--- config.mk ---
export PLATFORM = asap7
export DESIGN_NAME = addsub_serial_unit
export DESIGN_NICKNAME = d
export VERILOG_FILES = /design/src/rtl/addsub_serial_unit.sv
export SDC_FILE = /design/constraint.sdc
export NUM_CORES = 1
export LEC_CHECK = 0
export ABC_AREA = 1
export BUFFER_PORTS_ARGS = -buffer_cell BUFx4_ASAP7_75t_R
export CORE_MARGIN = 1
export CORE_UTILIZATION = 55
export CORNER = TC
export CTS_CLUSTER_SIZE = 24
export DETAILED_ROUTE_END_ITERATION = 10
export PLACE_DENSITY = 0.78
export SYNTH_ARGS = -nofsm -noshare
export SYNTH_HDL_FRONTEND = slang
export SYNTH_SLANG_ARGS = --single-unit
export TNS_END_PERCENT = 100
--- constraint.sdc ---
# times in ps, capacitances in fF
create_clock -name clk_i -period 640 [get_ports clk_i]
set_clock_uncertainty 10 [all_clocks]
set_input_delay 64 -clock clk_i [delete_from_list [all_inputs] [get_ports clk_i]]
set_output_delay 64 -clock clk_i [all_outputs]
set_load 5 [all_outputs]
--- src/rtl/addsub_serial_unit.sv ---
// Slice-serial add/subtract unit with optional signed saturation and Z/N/C/V flags.
// One SLICE-bit chunk of the carry chain is resolved per clock behind a valid/ready handshake.
module addsub_serial_unit #(
    parameter int WIDTH = 16,
    parameter int SLICE = 4
) (
    input  logic             clk_i,
    input  logic             rst_ni,
    input  logic             in_valid_i,
    output logic             in_ready_o,
    input  logic             op_i,
    input  logic             sat_i,
    input  logic [WIDTH-1:0] a_i,
    input  logic [WIDTH-1:0] b_i,
    output logic             out_valid_o,
    input  logic             out_ready_i,
    output logic [WIDTH-1:0] res_o,
    output logic             flag_z_o,
    output logic             flag_n_o,
    output logic             flag_c_o,
    output logic             flag_v_o
);

    localparam int NSLICE = WIDTH / SLICE;
    localparam int CW     = (NSLICE > 1) ? $clog2(NSLICE) : 1;
    localparam logic [CW-1:0]    LAST_SLICE = CW'(NSLICE - 1);
    localparam logic [WIDTH-1:0] SAT_MAX    = {1'b0, {(WIDTH-1){1'b1}}};
    localparam logic [WIDTH-1:0] SAT_MIN    = {1'b1, {(WIDTH-1){1'b0}}};

    typedef enum logic [1:0] {
        ST_IDLE = 2'd0,
        ST_CALC = 2'd1,
        ST_DONE = 2'd2
    } state_t;

    state_t           state_q;
    logic [CW-1:0]    cnt_q;
    logic [WIDTH-1:0] a_q;
    logic [WIDTH-1:0] b_q;
    logic             carry_q;
    logic             op_q;
    logic             sat_q;
    logic [WIDTH-1:0] res_q;
    logic             flag_z_q;
    logic             flag_n_q;
    logic             flag_c_q;
    logic             flag_v_q;
    logic             out_valid_q;
    logic             in_ready_q;

    logic [SLICE-1:0] a_slice;
    logic [SLICE-1:0] b_slice;
    logic [SLICE-1:0] sum_slice;
    logic             carry_d;
    logic [WIDTH-1:0] sum_d;
    logic [WIDTH-1:0] res_d;
    logic             flag_v_d;
    logic             flag_c_d;

    // b_q already holds ~b for subtraction, with the +1 entering as carry-in.
    always_comb begin
        a_slice  = a_q[int'(cnt_q)*SLICE +: SLICE];
        b_slice  = b_q[int'(cnt_q)*SLICE +: SLICE];
        {carry_d, sum_slice} = {1'b0, a_slice} + {1'b0, b_slice}
                               + {{SLICE{1'b0}}, carry_q};
        sum_d    = res_q;
        sum_d[int'(cnt_q)*SLICE +: SLICE] = sum_slice;
        flag_v_d = (a_q[WIDTH-1] == b_q[WIDTH-1]) && (sum_d[WIDTH-1] != a_q[WIDTH-1]);
        flag_c_d = op_q ? ~carry_d : carry_d;
        res_d    = sum_d;
        if (sat_q && flag_v_d) begin
            res_d = a_q[WIDTH-1] ? SAT_MIN : SAT_MAX;
        end
    end

    always_ff @(posedge clk_i) begin
        if (!rst_ni) begin
            state_q     <= ST_IDLE;
            cnt_q       <= '0;
            a_q         <= '0;
            b_q         <= '0;
            carry_q     <= 1'b0;
            op_q        <= 1'b0;
            sat_q       <= 1'b0;
            res_q       <= '0;
            flag_z_q    <= 1'b0;
            flag_n_q    <= 1'b0;
            flag_c_q    <= 1'b0;
            flag_v_q    <= 1'b0;
            out_valid_q <= 1'b0;
            in_ready_q  <= 1'b1;
        end else begin
            case (state_q)
                ST_IDLE: begin
                    if (in_valid_i && in_ready_q) begin
                        a_q        <= a_i;
                        b_q        <= op_i ? ~b_i : b_i;
                        op_q       <= op_i;
                        sat_q      <= sat_i;
                        carry_q    <= op_i;
                        cnt_q      <= '0;
                        in_ready_q <= 1'b0;
                        state_q    <= ST_CALC;
                    end
                end
                ST_CALC: begin
                    carry_q <= carry_d;
                    if (cnt_q == LAST_SLICE) begin
                        res_q       <= res_d;
                        flag_z_q    <= (res_d == '0);
                        flag_n_q    <= res_d[WIDTH-1];
                        flag_c_q    <= flag_c_d;
                        flag_v_q    <= flag_v_d;
                        out_valid_q <= 1'b1;
                        state_q     <= ST_DONE;
                    end else begin
                        res_q <= sum_d;
                        cnt_q <= cnt_q + CW'(1);
                    end
                end
                ST_DONE: begin
                    if (out_valid_q && out_ready_i) begin
                        out_valid_q <= 1'b0;
                        in_ready_q  <= 1'b1;
                        cnt_q       <= '0;
                        state_q     <= ST_IDLE;
                    end
                end
                default: begin
                    state_q     <= ST_IDLE;
                    out_valid_q <= 1'b0;
                    in_ready_q  <= 1'b1;
                end
            endcase
        end
    end

    assign in_ready_o  = in_ready_q;
    assign out_valid_o = out_valid_q;
    assign res_o       = res_q;
    assign flag_z_o    = flag_z_q;
    assign flag_n_o    = flag_n_q;
    assign flag_c_o    = flag_c_q;
    assign flag_v_o    = flag_v_q;

endmodule

---- After elaboration in Yosys (flattened, before gate mapping) ----
Cells that the tools add are included.
operators by class
  $add $sub $neg .......................... 4
  multiply operators ...................... 0
  divide/modulo/power cells ............... 0
  $lt $le $gt $ge ......................... 0
  eq/ne operators ......................... 9
  shifts and indexed selects .............. 4
  mux-type cells .......................... 21
  bitwise logic cells ..................... 4
  reductions and logical operators ........ 15
operator list
  kind                                                    count
  2-to-1 mux 16 bit                                       4
  negation 4 -> 33 bit                                    1
  variable shift 4 x 33 -> 16 bit (first input constant)  1
  indexed part select 4 x 33 -> 16 bit                    1
  indexed part select 16 x 5 -> 4 bit                     2
  bitwise mux 16 bit                                      1
  logical NOT 16 bit                                      1
  NOT 16 bit                                              1
  one-hot mux 2 bit (3 select lines)                      2
  2-to-1 mux 2 bit                                        5
  AND reduction 3 bit                                     3
  inequality test 2 bit (second input constant)           4
  2-to-1 mux 1 bit                                        6
  one-hot mux 1 bit (3 select lines)                      2
  AND reduction 2 bit                                     3
  adder 4 x 4 -> 5 bit                                    1
  adder 5 x 1 -> 5 bit                                    1
  == test 2 bit (second input constant)                   2
  logical AND 1 bit                                       4
  AND reduction 4 bit                                     1
  NOT 1 bit                                               3
  nonzero test 3 bit                                      1
  adder 2 x 1 -> 2 bit (second input constant)            1
  == test 2 x 1 -> 1 bit (second input constant)          1
  other kinds (5)                                         5
storage, ports and cells
  flip-flop bits (word level) ............. 61
  latch bits .............................. 0
  bits in writable memories ............... 0
  memory bits (read-only) ................. 0
  input bits .............................. 38
  output and inout bits ................... 22
  logic and storage cells ................. 71
  memories ................................ 0

---- Logic depth before layout (Yosys ltp) ----
Gate-level depths: netlist (run 1).
  depth in word-level cells ............... 10
  gate-level depth with buffers ........... 19
  mapped depth without buffers ............ 18

---- Worst setup path after synthesis (run 1) ----
Ideal clock, no wire load.
  kind .................................... register to register
  start point ............................. register cnt_q[1]
  end point ............................... register flag_z_q (netlist: flag_z_o)
  library setup time ...................... 21.5 ps
  data arrival time ....................... 482.5 ps
  data required time ...................... 608.5 ps
  slack ................................... 126.0 ps
  stages on the path, launching flop included .. 17
  path buffers ............................ 2
  period minus slack after synthesis ...... 514.0 ps
  path through ............................ DFFHQNx1 > BUFx12f > NOR2x2 > BUFx4f > AO22x1 > AO221x1 > FAx1 > FAx1 > INVx1 > AO21x1 > AND4x1 > NAND2x1 > AOI21x1 > NAND3x1 > NOR3x1 > NAND3x1 > AOI21x1
on the way
  longest elaborated chain between the ends .. 10
  elaborated cells on any way between the ends .. 15
  classes of those cells .................. 3 x add/sub; 2 x eq/ne; 4 x shift; 2 x mux; 4 x reduce/logical
ends and longest elaborated chain
  item                                                    line    RTL
  from (decl)                                             37      logic [CW-1:0] cnt_q;
  from (signal assigned)                                  118     cnt_q <= cnt_q + CW'(1);
  indexed part select 16 x 5 -> 4 bit (on tied branches)  62, 63
  adder 4 x 4 -> 5 bit                                    64      {carry_d, sum_slice} = {1'b0, a_slice} + {1'b0, b_slice}
  adder 5 x 1 -> 5 bit                                    65      + {{SLICE{1'b0}}, carry_q};
  indexed part select 4 x 33 -> 16 bit                    67      sum_d[int'(cnt_q)*SLICE +: SLICE] = sum_slice;
  bitwise mux 16 bit                                      67
  inequality test 1 bit                                   68      flag_v_d = (a_q[WIDTH-1] == b_q[WIDTH-1]) && (sum_d[WIDTH-1] != a_q[WIDTH-1]);
  logical AND 1 bit                                       68
  logical AND 1 bit                                       71      if (sat_q && flag_v_d) begin
  2-to-1 mux 16 bit                                       71
  logical NOT 16 bit                                      110     flag_z_q <= (res_d == '0);
  to (signal assigned)                                    110
  to (decl)                                               44      logic flag_z_q;
Several ways; a longest one is shown, not always the timed one.
A chain may end at the register's enable or synchronous reset.

---- Final worst setup path (run 1) ----
  start point ............................. register cnt_q[0]
  end point ............................... register flag_z_q (netlist: flag_z_o)
The elaborated chain is that of the path after synthesis.

==> impl_metrics.json, run 1 <==
{
  "hp-class": "input pin to flop",
  "ctsHtreeMaxLevel": 3,
  "path_max_fanout": 12,
  "cts_buffers": 9,
  "crit_required_ps": 676,
  "grt_use_total": 0.08956,
  "tightest_slew_ps": 210.6,
  "yosys_warnings": 1,
  "drt-m2-wl_um": 423,
  "post-route-util": 0.6416,
  "syn_avg_cell_area_um2": 0.1258,
  "synth-seq-cells": 60,
  "vias_per_cell": 6.693,
  "drtIter0Drc": 85,
  "crit_chain": "BUFx3 -> NOR2x2 -> AO221x1 -> FAx1 -> FAx1 -> INVx1 -> AO21x1 -> AND4x1 -> NAND2x1 -> AOI21x1 -> NAND3x1 -> NOR3x1 -> NAND3x1 -> AOI21x1",
  "cts_root_buf": "BUFx2",
  "arrival_ps": 603,
  "fin_setup_tns_ps": 0,
  "outcome": "finished, final reports clean",
  "regArea_um2": 17.50,
  "cp_num_buf_inv": 2,
  "drv_cap": 0,
  "drc_errors": 0,
  "powerDensity_mw_per_mm2": 5124,
  "wl_per_cell_um": 1.789,
  "crit_type": "flop to flop",
  "layout_min_cycle_time_ps": 567.5,
  "slowest_stage": "DFFHQNx1",
  "grt_pass1_wl_um": 1698,
  "netlist.area_leader.share": 0.3189,
  "ant_nets": 0,
  "grt_max_degree": 48,
  "drt_wl_total_um": 1002,
  "cts_setup_buffers": 0,
  "vias": 3748,
  "gp_congestion": 0.6033,
  "grt-ovfl-total": 0,
  "cp-end-kind": "flop",
  "netlist_top_cells_area": "DFFHQNx1 (32%), AO21x1 (6.2%), NOR2x1 (6.2%)",
  "clkTransAtPathRegs_ps": 31,
  "synthCells": 436,
  "drive_above_1_share": 0.3791,
  "worst_setup_path_start_kind": "flop",
  "dpl_cell_area_um2": 60.52,
  "die_w_um": 11.99,
  "cts.sinks": 60,
  "initial_core_util": 0.5681,
  "reg2reg_depth": 14,
  "cts_tree": "done",
  "route.m3.wl_um": 458,
  "cp_top_family": "adder cells",
  "cts_resized": 0,
  "final_cell_mix": "DFFHQNx1 (60), BUFx4 (59), INVx1 (56)",
  "syn_to_final_growth_pct": 12.94,
  "die_area_um2": 143.7,
  "grt_pass1_vias": 3607,
  "rrSetupSlack_ps": 72,
  "fp-row-count": 36,
  "die_h_um": 11.99,
  "synth.net_count": 476,
  "io_pins": 60,
  "synthFlopType": "DFFHQNx1",
  "finalSetupViolCount": 0,
  "firstDrtPassIters": 6,
  "synth-seq-area-share": 0.3189,
  "reg2reg_to": "flag_z_o$_SDFFE_PN0P_",
  "slew_headroom": 0.3418,
  "dp_hpwl_um": 770.4,
  "crit_path_end": "flag_z_o$_SDFFE_PN0P_",
  "fin_nets": 524,
  "fin_area_um2": 61.97,
  "numPortBuffers": 59,
  "critical_path_depth": 14,
  "cts_buffer_depth": 2,
  "wl_m4_um": 84,
  "final_common_cell": "DFFHQNx1",
  "synth.distinct_cells": 38,
  "fill_cells": 544,
  "drv_slew": 0,
  "hold_violations": 0,
  "rsz0062_at_grt": "false",
  "post-route-period-util": 0.8868,
  "n_antenna_cell": 0,
  "startpoint": "cnt_q[0]$_SDFFE_PN0P_",
  "cpPeakStageDelay_ps": 92,
  "vdd_drop_max_mv": 1.802,
  "max_freq_ghz": 1.762,
  "synthArstFlopShare": 0,
  "core-area_um2": 96.58,
  "r2r_start": "cnt_q[0]$_SDFFE_PN0P_",
  "synth_top_area_cell": "DFFHQNx1",
  "p_leak_uw": 0.05522,
  "multi_input_area_um2": 31.35,
  "holdBufCountCts": 0,
  "netlist_area_um2": 54.87,
  "clock_latency_ps": 63
}
report_power, final:
part           switching, µW  leakage (µW)  internal (µW)  total [µW]
Clock                   38.3       0.00164           35.7        73.9
Combinational           60.5        0.0401           49.5         110
Sequential              8.69        0.0135            125         134
registers in the layout, indices dropped and copies added, names as in the netlist, 2 cells and up:
name and flops:
state_q 2, res_o 16, b_q 16, a_q 16
cnt_q 2
layer usage:
layer | global-route usage | part of all wire
M4 | 0.02389 | 0.084
M3 | 0.1628 | 0.46
M7 | 0 | 0
M2 | 0.2189 | 0.42
M6 | 0 | 0
M5 | 0.03339 | 0.035
final cells by class:
cell class,instances,share of cell area
Tap cell,72,0.03388
Timing Repair Buffer,64,0.1042
Clock buffer,15,0.02329
Multi-Input combinational cell,284,0.5059
Sequential cell,60,0.2824
Inverter,65,0.05035
worst register-to-register path, stage delays in order (launching register included):
cell,delay [ps]
DFFHQNx1,92
BUFx3,53
NOR2x2,37
AO221x1,44
FAx1,56
FAx1,83
INVx1,28
AO21x1,25
AND4x1,33
NAND2x1,12
AOI21x1,16
NAND3x1,14
NOR3x1,19
NAND3x1,16
AOI21x1,14
synthesized netlist by cell type (all sizes together) (6+ instances only):
cell type	instances
AND2	6
AO21	39
AOI21	28
BUF	27
DFFHQN	60
INV	65
NAND2	44
NOR2	50
OA21	24
OA211	29
OAI21	18
XNOR2	9
XOR2	10
worst min-delay path by stage:
| stage | startpoint | to | cells past startpoint |
|---|---|---|---|
| 2_1_floorplan | op_q$_SDFFE_PN0P_ | op_q$_SDFFE_PN0P_ | 1 |
| 3_3_place_gp | op_q$_SDFFE_PN0P_ | op_q$_SDFFE_PN0P_ | 1 |
| 3_5_place_dp | op_q$_SDFFE_PN0P_ | op_q$_SDFFE_PN0P_ | 1 |
| 4_1_cts | a_i[11] | a_q[11]$_SDFFE_PN0P_ | 2 |
| 5_1_grt | a_i[11] | a_q[11]$_SDFFE_PN0P_ | 2 |
| 6_report | a_i[11] | a_q[11]$_SDFFE_PN0P_ | 2 |
through the flow:
stage	worst slack (ps)	std cells	power, µW	hold slack, ps
global placement	96.66	545	247.0	47.79
detailed placement	85.63	545	248.1	48.55
global route	52.58	560	327.9	10.96
floorplan	126.0	436	233.2	45.98
finish	72.48	560	317.5	16.62
CTS	77.13	560	318.2	15.43
cell families (layout without fill, tap and decap cells):
| family | after synthesis | count (layout) | share of synthesized area |
|---|---|---|---|
| simple gates | 110 | 110 | 0.2014 |
| compound gates | 153 | 153 | 0.3069 |
| buf+inv | 92 | 144 | 0.1098 |
| xor+xnor | 19 | 19 | 0.05554 |
| flops | 60 | 60 | 0.3189 |
| fa+ha+maj | 2 | 2 | 0.007441 |
No activity file was read; power rests on OpenSTA's default activity.
==> run 2, diff against run 1 <==
==> constraint.sdc (replaced) <==
# times in ps, capacitances in fF
create_clock -name clk_i -period 640 [get_ports clk_i]
set_clock_uncertainty 10 [all_clocks]
set_input_delay 0 -clock clk_i [delete_from_list [all_inputs] [get_ports clk_i]]
set_output_delay 0 -clock clk_i [all_outputs]
set_load 5 [all_outputs]
==> run 2 against run 1 <==
Net effect: via count increased by 10%; setup slack improved by 0.83 ps; power up 3.5%; global-route usage grew 0.91 points; register-to-register slack barely moved; wire length rose by 11%; critical path depth stayed put; count of clock-buffer cells in the layout unchanged; final area rose by 10%; critical endpoint unchanged.
==> impl_metrics.json, run 2 (synthesis results as in run 1) <==
{
  "die_h_um": 11.99,
  "rsz0062_at_grt": "false",
  "die_w_um": 11.99,
  "layout_min_cycle_time_ps": 566.7,
  "power_frac_clock": 0.226,
  "outcome": "finished, final reports clean",
  "dp_cells": 545,
  "worst_setup_path_start_kind": "flop",
  "regArea_um2": 17.50,
  "io_pins": 60,
  "cts_root_buf": "BUFx2",
  "fill_cells": 492,
  "cts_tree": "done",
  "path_max_fanout": 12,
  "tightest_slew_ps": 215.8,
  "grt_max_degree": 48,
  "n_antenna_cell": 0,
  "drt_wl_total_um": 1116,
  "core-area_um2": 96.58,
  "numPortBuffers": 59,
  "hold_violations": 0,
  "cts_buffers": 9,
  "p_sw_uw": 110.8,
  "dpl_cell_area_um2": 60.52,
  "cp-end-kind": "flop",
  "gp_congestion": 0.6033,
  "clkTransAtPathRegs_ps": 30,
  "final_cell_mix": "BUFx2 (96), DFFHQNx1 (60), BUFx4 (59)",
  "p_leak_uw": 0.06153,
  "drv_slew": 0,
  "fin_nets": 609,
  "ant_nets": 0,
  "drtIter0Drc": 93,
  "vias_per_cell": 6.394,
  "dp_hpwl_um": 770.4,
  "grt_use_total": 0.09867,
  "fin_area_um2": 68.16,
  "cts_resized": 0,
  "clock_latency_ps": 63,
  "syn_to_final_growth_pct": 24.23,
  "switching_share": 0.3372,
  "instances_no_fill": 645,
  "vias": 4124,
  "p_int_uw": 217.7,
  "grt_pass1_vias": 4046,
  "finalSetupViolCount": 0,
  "hp-class": "input pin to flop",
  "crit_required_ps": 676,
  "drc_errors": 0,
  "initial_core_util": 0.5681,
  "grt_pass1_wl_um": 1875,
  "drv_cap": 0,
  "drive_above_1_share": 0.4712,
  "ctsHtreeMaxLevel": 3,
  "crit_type": "flop to flop",
  "fp-row-count": 36,
  "comb_power_share": 0.367,
  "arrival_ps": 603,
  "firstDrtPassIters": 4,
  "slew_headroom": 0.3256,
  "powerDensity_mw_per_mm2": 4820,
  "fin_setup_tns_ps": 0,
  "post-route-period-util": 0.8855,
  "die_area_um2": 143.7,
  "cts.sinks": 60,
  "grt-ovfl-total": 0,
  "cts_buffer_depth": 2,
  "seqPwrFrac": 0.407,
  "wl_per_cell_um": 1.730,
  "multi_input_area_um2": 31.35,
  "final_common_cell": "BUFx2",
  "max_freq_ghz": 1.765,
  "vdd_drop_max_mv": 1.803
}
run 2: final cells by class:
| type | instances | share of cell area |
|---|---|---|
| repair buffers | 149 | 0.1857 |
| well taps | 72 | 0.03080 |
| clock buffers | 15 | 0.02118 |
| flip-flops and latches | 60 | 0.2567 |
| inverters | 65 | 0.04578 |
| multi-input cells | 284 | 0.4599 |
run 2: power groups by stage:
stage	logic, µW	registers (µW)	clock network, µW
6_report	121	134	74.2
5_1_grt	126	134	78.5
4_1_cts	120	134	74.6
3_5_place_dp	110	138	0
3_3_place_gp	109	138	0
2_1_floorplan	97.0	136	0
run 2: repair_timing:
item / CTS / global route
endpoints found under the hold margin: 44 / 5
hold buffers: 80 / 5
setup buffers: 0 / 0
run 2: stage by stage:
step	worst slack, ps	utilization	hold WS (ps)	total power (µW)
after floorplan	126.0	-	0.8385	233.2
after global placement	96.66	0.6267	24.73	247.0
after detailed placement	85.63	0.6267	24.90	248.1
after CTS	77.14	0.7020	0.04381	327.7
after global routing	51.96	0.7058	0.1660	339.1
final	73.30	0.7058	5.429	328.5
run 2: final timing paths:
path                                             from               endpoint  slack [ps]  depth (start not counted)
worst max-delay path            cnt_q[0]$_SDFFE_PN0P_  flag_z_o$_SDFFE_PN0P_          73                         14
worst min-delay path                           a_i[4]    a_q[4]$_SDFFE_PN0P_           5                          5
worst max register to register  cnt_q[0]$_SDFFE_PN0P_  flag_z_o$_SDFFE_PN0P_          73                         14
worst min register to register      op_q$_SDFFE_PN0P_      op_q$_SDFFE_PN0P_          48                          1
run 2: worst max-delay path, stage by stage (launching register included):
cell and delay (ps):
DFFHQNx1 92, BUFx3 52, NOR2x2 36, AO221x1 44
FAx1 56, FAx1 83, INVx1 28, AO21x1 25
AND4x1 33, NAND2x1 12, AOI21x1 16, NAND3x1 14
NOR3x1 19, NAND3x1 15, AOI21x1 14
run 2: layer usage:
| metal | share of wire | GRT usage | routed length (µm) | vias up |
|---|---|---|---|---|
| M5 | 0.034 | 0.03451 | 38 | 2 |
| M2 | 0.39 | 0.2308 | 433 | 2197 |
| M3 | 0.49 | 0.1921 | 547 | 194 |
| M1 | - | - | - | 1694 |
| M4 | 0.084 | 0.02335 | 94 | 37 |
| M6 | 0.0018 | 0 | 2 | 0 |
| M7 | 0 | 0 | 0 | - |
==> run 3, diff against run 2 <==
Settings changed: PLACE_DENSITY 0.78 to 0.88.
==> run 3 against run 2 <==
Net effect: fmax shrank 4.0%; non-clock buffer count fell by 2; final area rose by 1.2%; sequential power about the same; global-route usage decreased by 0.29 points; highest routed layer is now M5.
==> impl_metrics.json, run 3 (synthesis results as in run 1) <==
{
  "die_w_um": 11.99,
  "hold_ws_ps": 4.477,
  "cts_tree": "done",
  "reg2reg_to": "flag_z_o$_SDFFE_PN0P_",
  "tightest_slew_ps": 209.2,
  "pre_cts_slack_ps": 67.39,
  "slew_headroom": 0.3462,
  "cts_resized": 0,
  "grt_pass1_wl_um": 1829,
  "io_pins": 60,
  "firstDrtPassIters": 4,
  "grt_max_degree": 48,
  "ctsHtreeMaxLevel": 3,
  "fp-row-count": 36,
  "post-route-period-util": 0.9227,
  "path_max_fanout": 11,
  "post-route-util": 0.7144,
  "rrSetupSlack_ps": 49,
  "vdd_drop_max_mv": 2.675,
  "grt-ovfl-total": 0,
  "drtIter0Drc": 96,
  "hold_violations": 0,
  "n_antenna_cell": 0,
  "grt_pass1_vias": 4048,
  "worst_setup_path_start_kind": "flop",
  "core-area_um2": 96.58,
  "arrival_ps": 628,
  "startpoint": "cnt_q[1]$_SDFFE_PN0P_",
  "comb_power_share": 0.328,
  "clock_latency_ps": 65,
  "powerDensity_mw_per_mm2": 5360,
  "cts_buffer_depth": 2,
  "final_cell_mix": "BUFx2 (93), DFFHQNx1 (60), BUFx4 (59)",
  "cts_root_buf": "BUFx2",
  "p_int_uw": 252.6,
  "crit_required_ps": 678,
  "initial_core_util": 0.5681,
  "power_frac_clock": 0.311,
  "p_leak_uw": 0.06299,
  "die_area_um2": 143.7,
  "r2r_start": "cnt_q[1]$_SDFFE_PN0P_",
  "fill_cells": 416,
  "hp-class": "input pin to flop",
  "fin_ws_ps": 49.47,
  "fin_nets": 607,
  "finalSetupViolCount": 0,
  "gp_congestion": 0.5947,
  "outcome": "finished, final reports clean",
  "drt_wl_total_um": 1119,
  "seqPwrFrac": 0.361,
  "vias_per_cell": 6.526,
  "wl_per_cell_um": 1.738,
  "crit_path_end": "flag_z_o$_SDFFE_PN0P_",
  "drv_slew": 0,
  "drv_cap": 0,
  "switching_share": 0.3167,
  "max_freq_ghz": 1.693,
  "holdCritStartpoint": "b_i[12]",
  "layout_min_cycle_time_ps": 590.5,
  "grt_use_total": 0.09579,
  "vias": 4203,
  "cp-end-kind": "flop",
  "cts_buffers": 9,
  "ant_nets": 0,
  "final_common_cell": "BUFx2",
  "syn_to_final_growth_pct": 25.75,
  "drive_above_1_share": 0.4703,
  "reg2reg_depth": 15,
  "fin_setup_tns_ps": 0,
  "numPortBuffers": 59,
  "drc_errors": 0,
  "dp_hpwl_um": 734.5,
  "crit_type": "flop to flop",
  "p_sw_uw": 117.1,
  "rsz0062_at_grt": "false",
  "clkTransAtPathRegs_ps": 34,
  "cts.sinks": 60,
  "die_h_um": 11.99
}
==> run 3: how the worst min path moves through the flow <==
stage	endpoint	slack [ps]	cells past startpoint
floorplan	a_q[11]$_SDFFE_PN0P_	0.8	1
global placement	a_q[4]$_SDFFE_PN0P_	25	2
detailed placement	a_q[4]$_SDFFE_PN0P_	25	2
CTS	res_o[15]$_SDFFE_PN0P_	0.3	3
global route	b_q[12]$_SDFFE_PN0P_	0.4	5
finish	b_q[12]$_SDFFE_PN0P_	4	5
==> run 3: area by class of cell <==
cell class / count / area (µm²) / area share
Clock buffer: 14 / 2.289 / 0.03318
Sequential cell: 60 / 17.50 / 0.2536
Multi-Input combinational cell: 284 / 31.35 / 0.4544
Tap cell: 72 / 2.100 / 0.03043
Timing Repair Buffer: 147 / 12.50 / 0.1811
Clock inverter: 2 / 0.1458 / 0.002113
Inverter: 65 / 3.120 / 0.04522
==> run 3: repair_timing <==
action,4_1_cts,5_1_grt
setup buffers,0,0
hold buffers,81,3
hold endpoints to repair,44,3
==> run 3: stage by stage <==
stage                     instances  power, µW  area [µm²]
after floorplan                 436      233.2       54.86
after global placement          544      246.2       60.43
after detailed placement        544      247.5       60.43
after CTS                       641      367.1       68.77
after global routing            644      378.6       68.99
final                           644      369.8       68.99
==> run 3: worst max-delay path, cell delays in order, from the launching register on <==
cell      delay, ps
DFFHQNx1        119
NOR2x2           44
INVx1            34
OAI22x1          16
AO221x1          39
FAx1             57
FAx1             80
INVx1            28
AO21x1           25
AND4x1           34
NAND2x1          13
AOI21x1          17
NAND3x1          14
NOR3x1           18
NAND3x1          13
AOI21x1          13
==> run 3: per-layer routing <==
layer  vias to the layer above  wire length (µm)  GRT usage
M1                        1691                 -          -
M2                        2205               388     0.2010
M3                         266               583     0.2063
M4                          41               109    0.02715
M5                           0                38    0.02862
M6                           0                 0          0
M7                           -                 0          0
==> run 3: power by group through the flow <==
stage	logic [µW]	clock network (µW)	registers (µW)
after global placement	108	0	138
after global routing	126	119	134
after detailed placement	110	0	138
after CTS	120	114	133
after floorplan	97.0	0	136
final	121	115	133
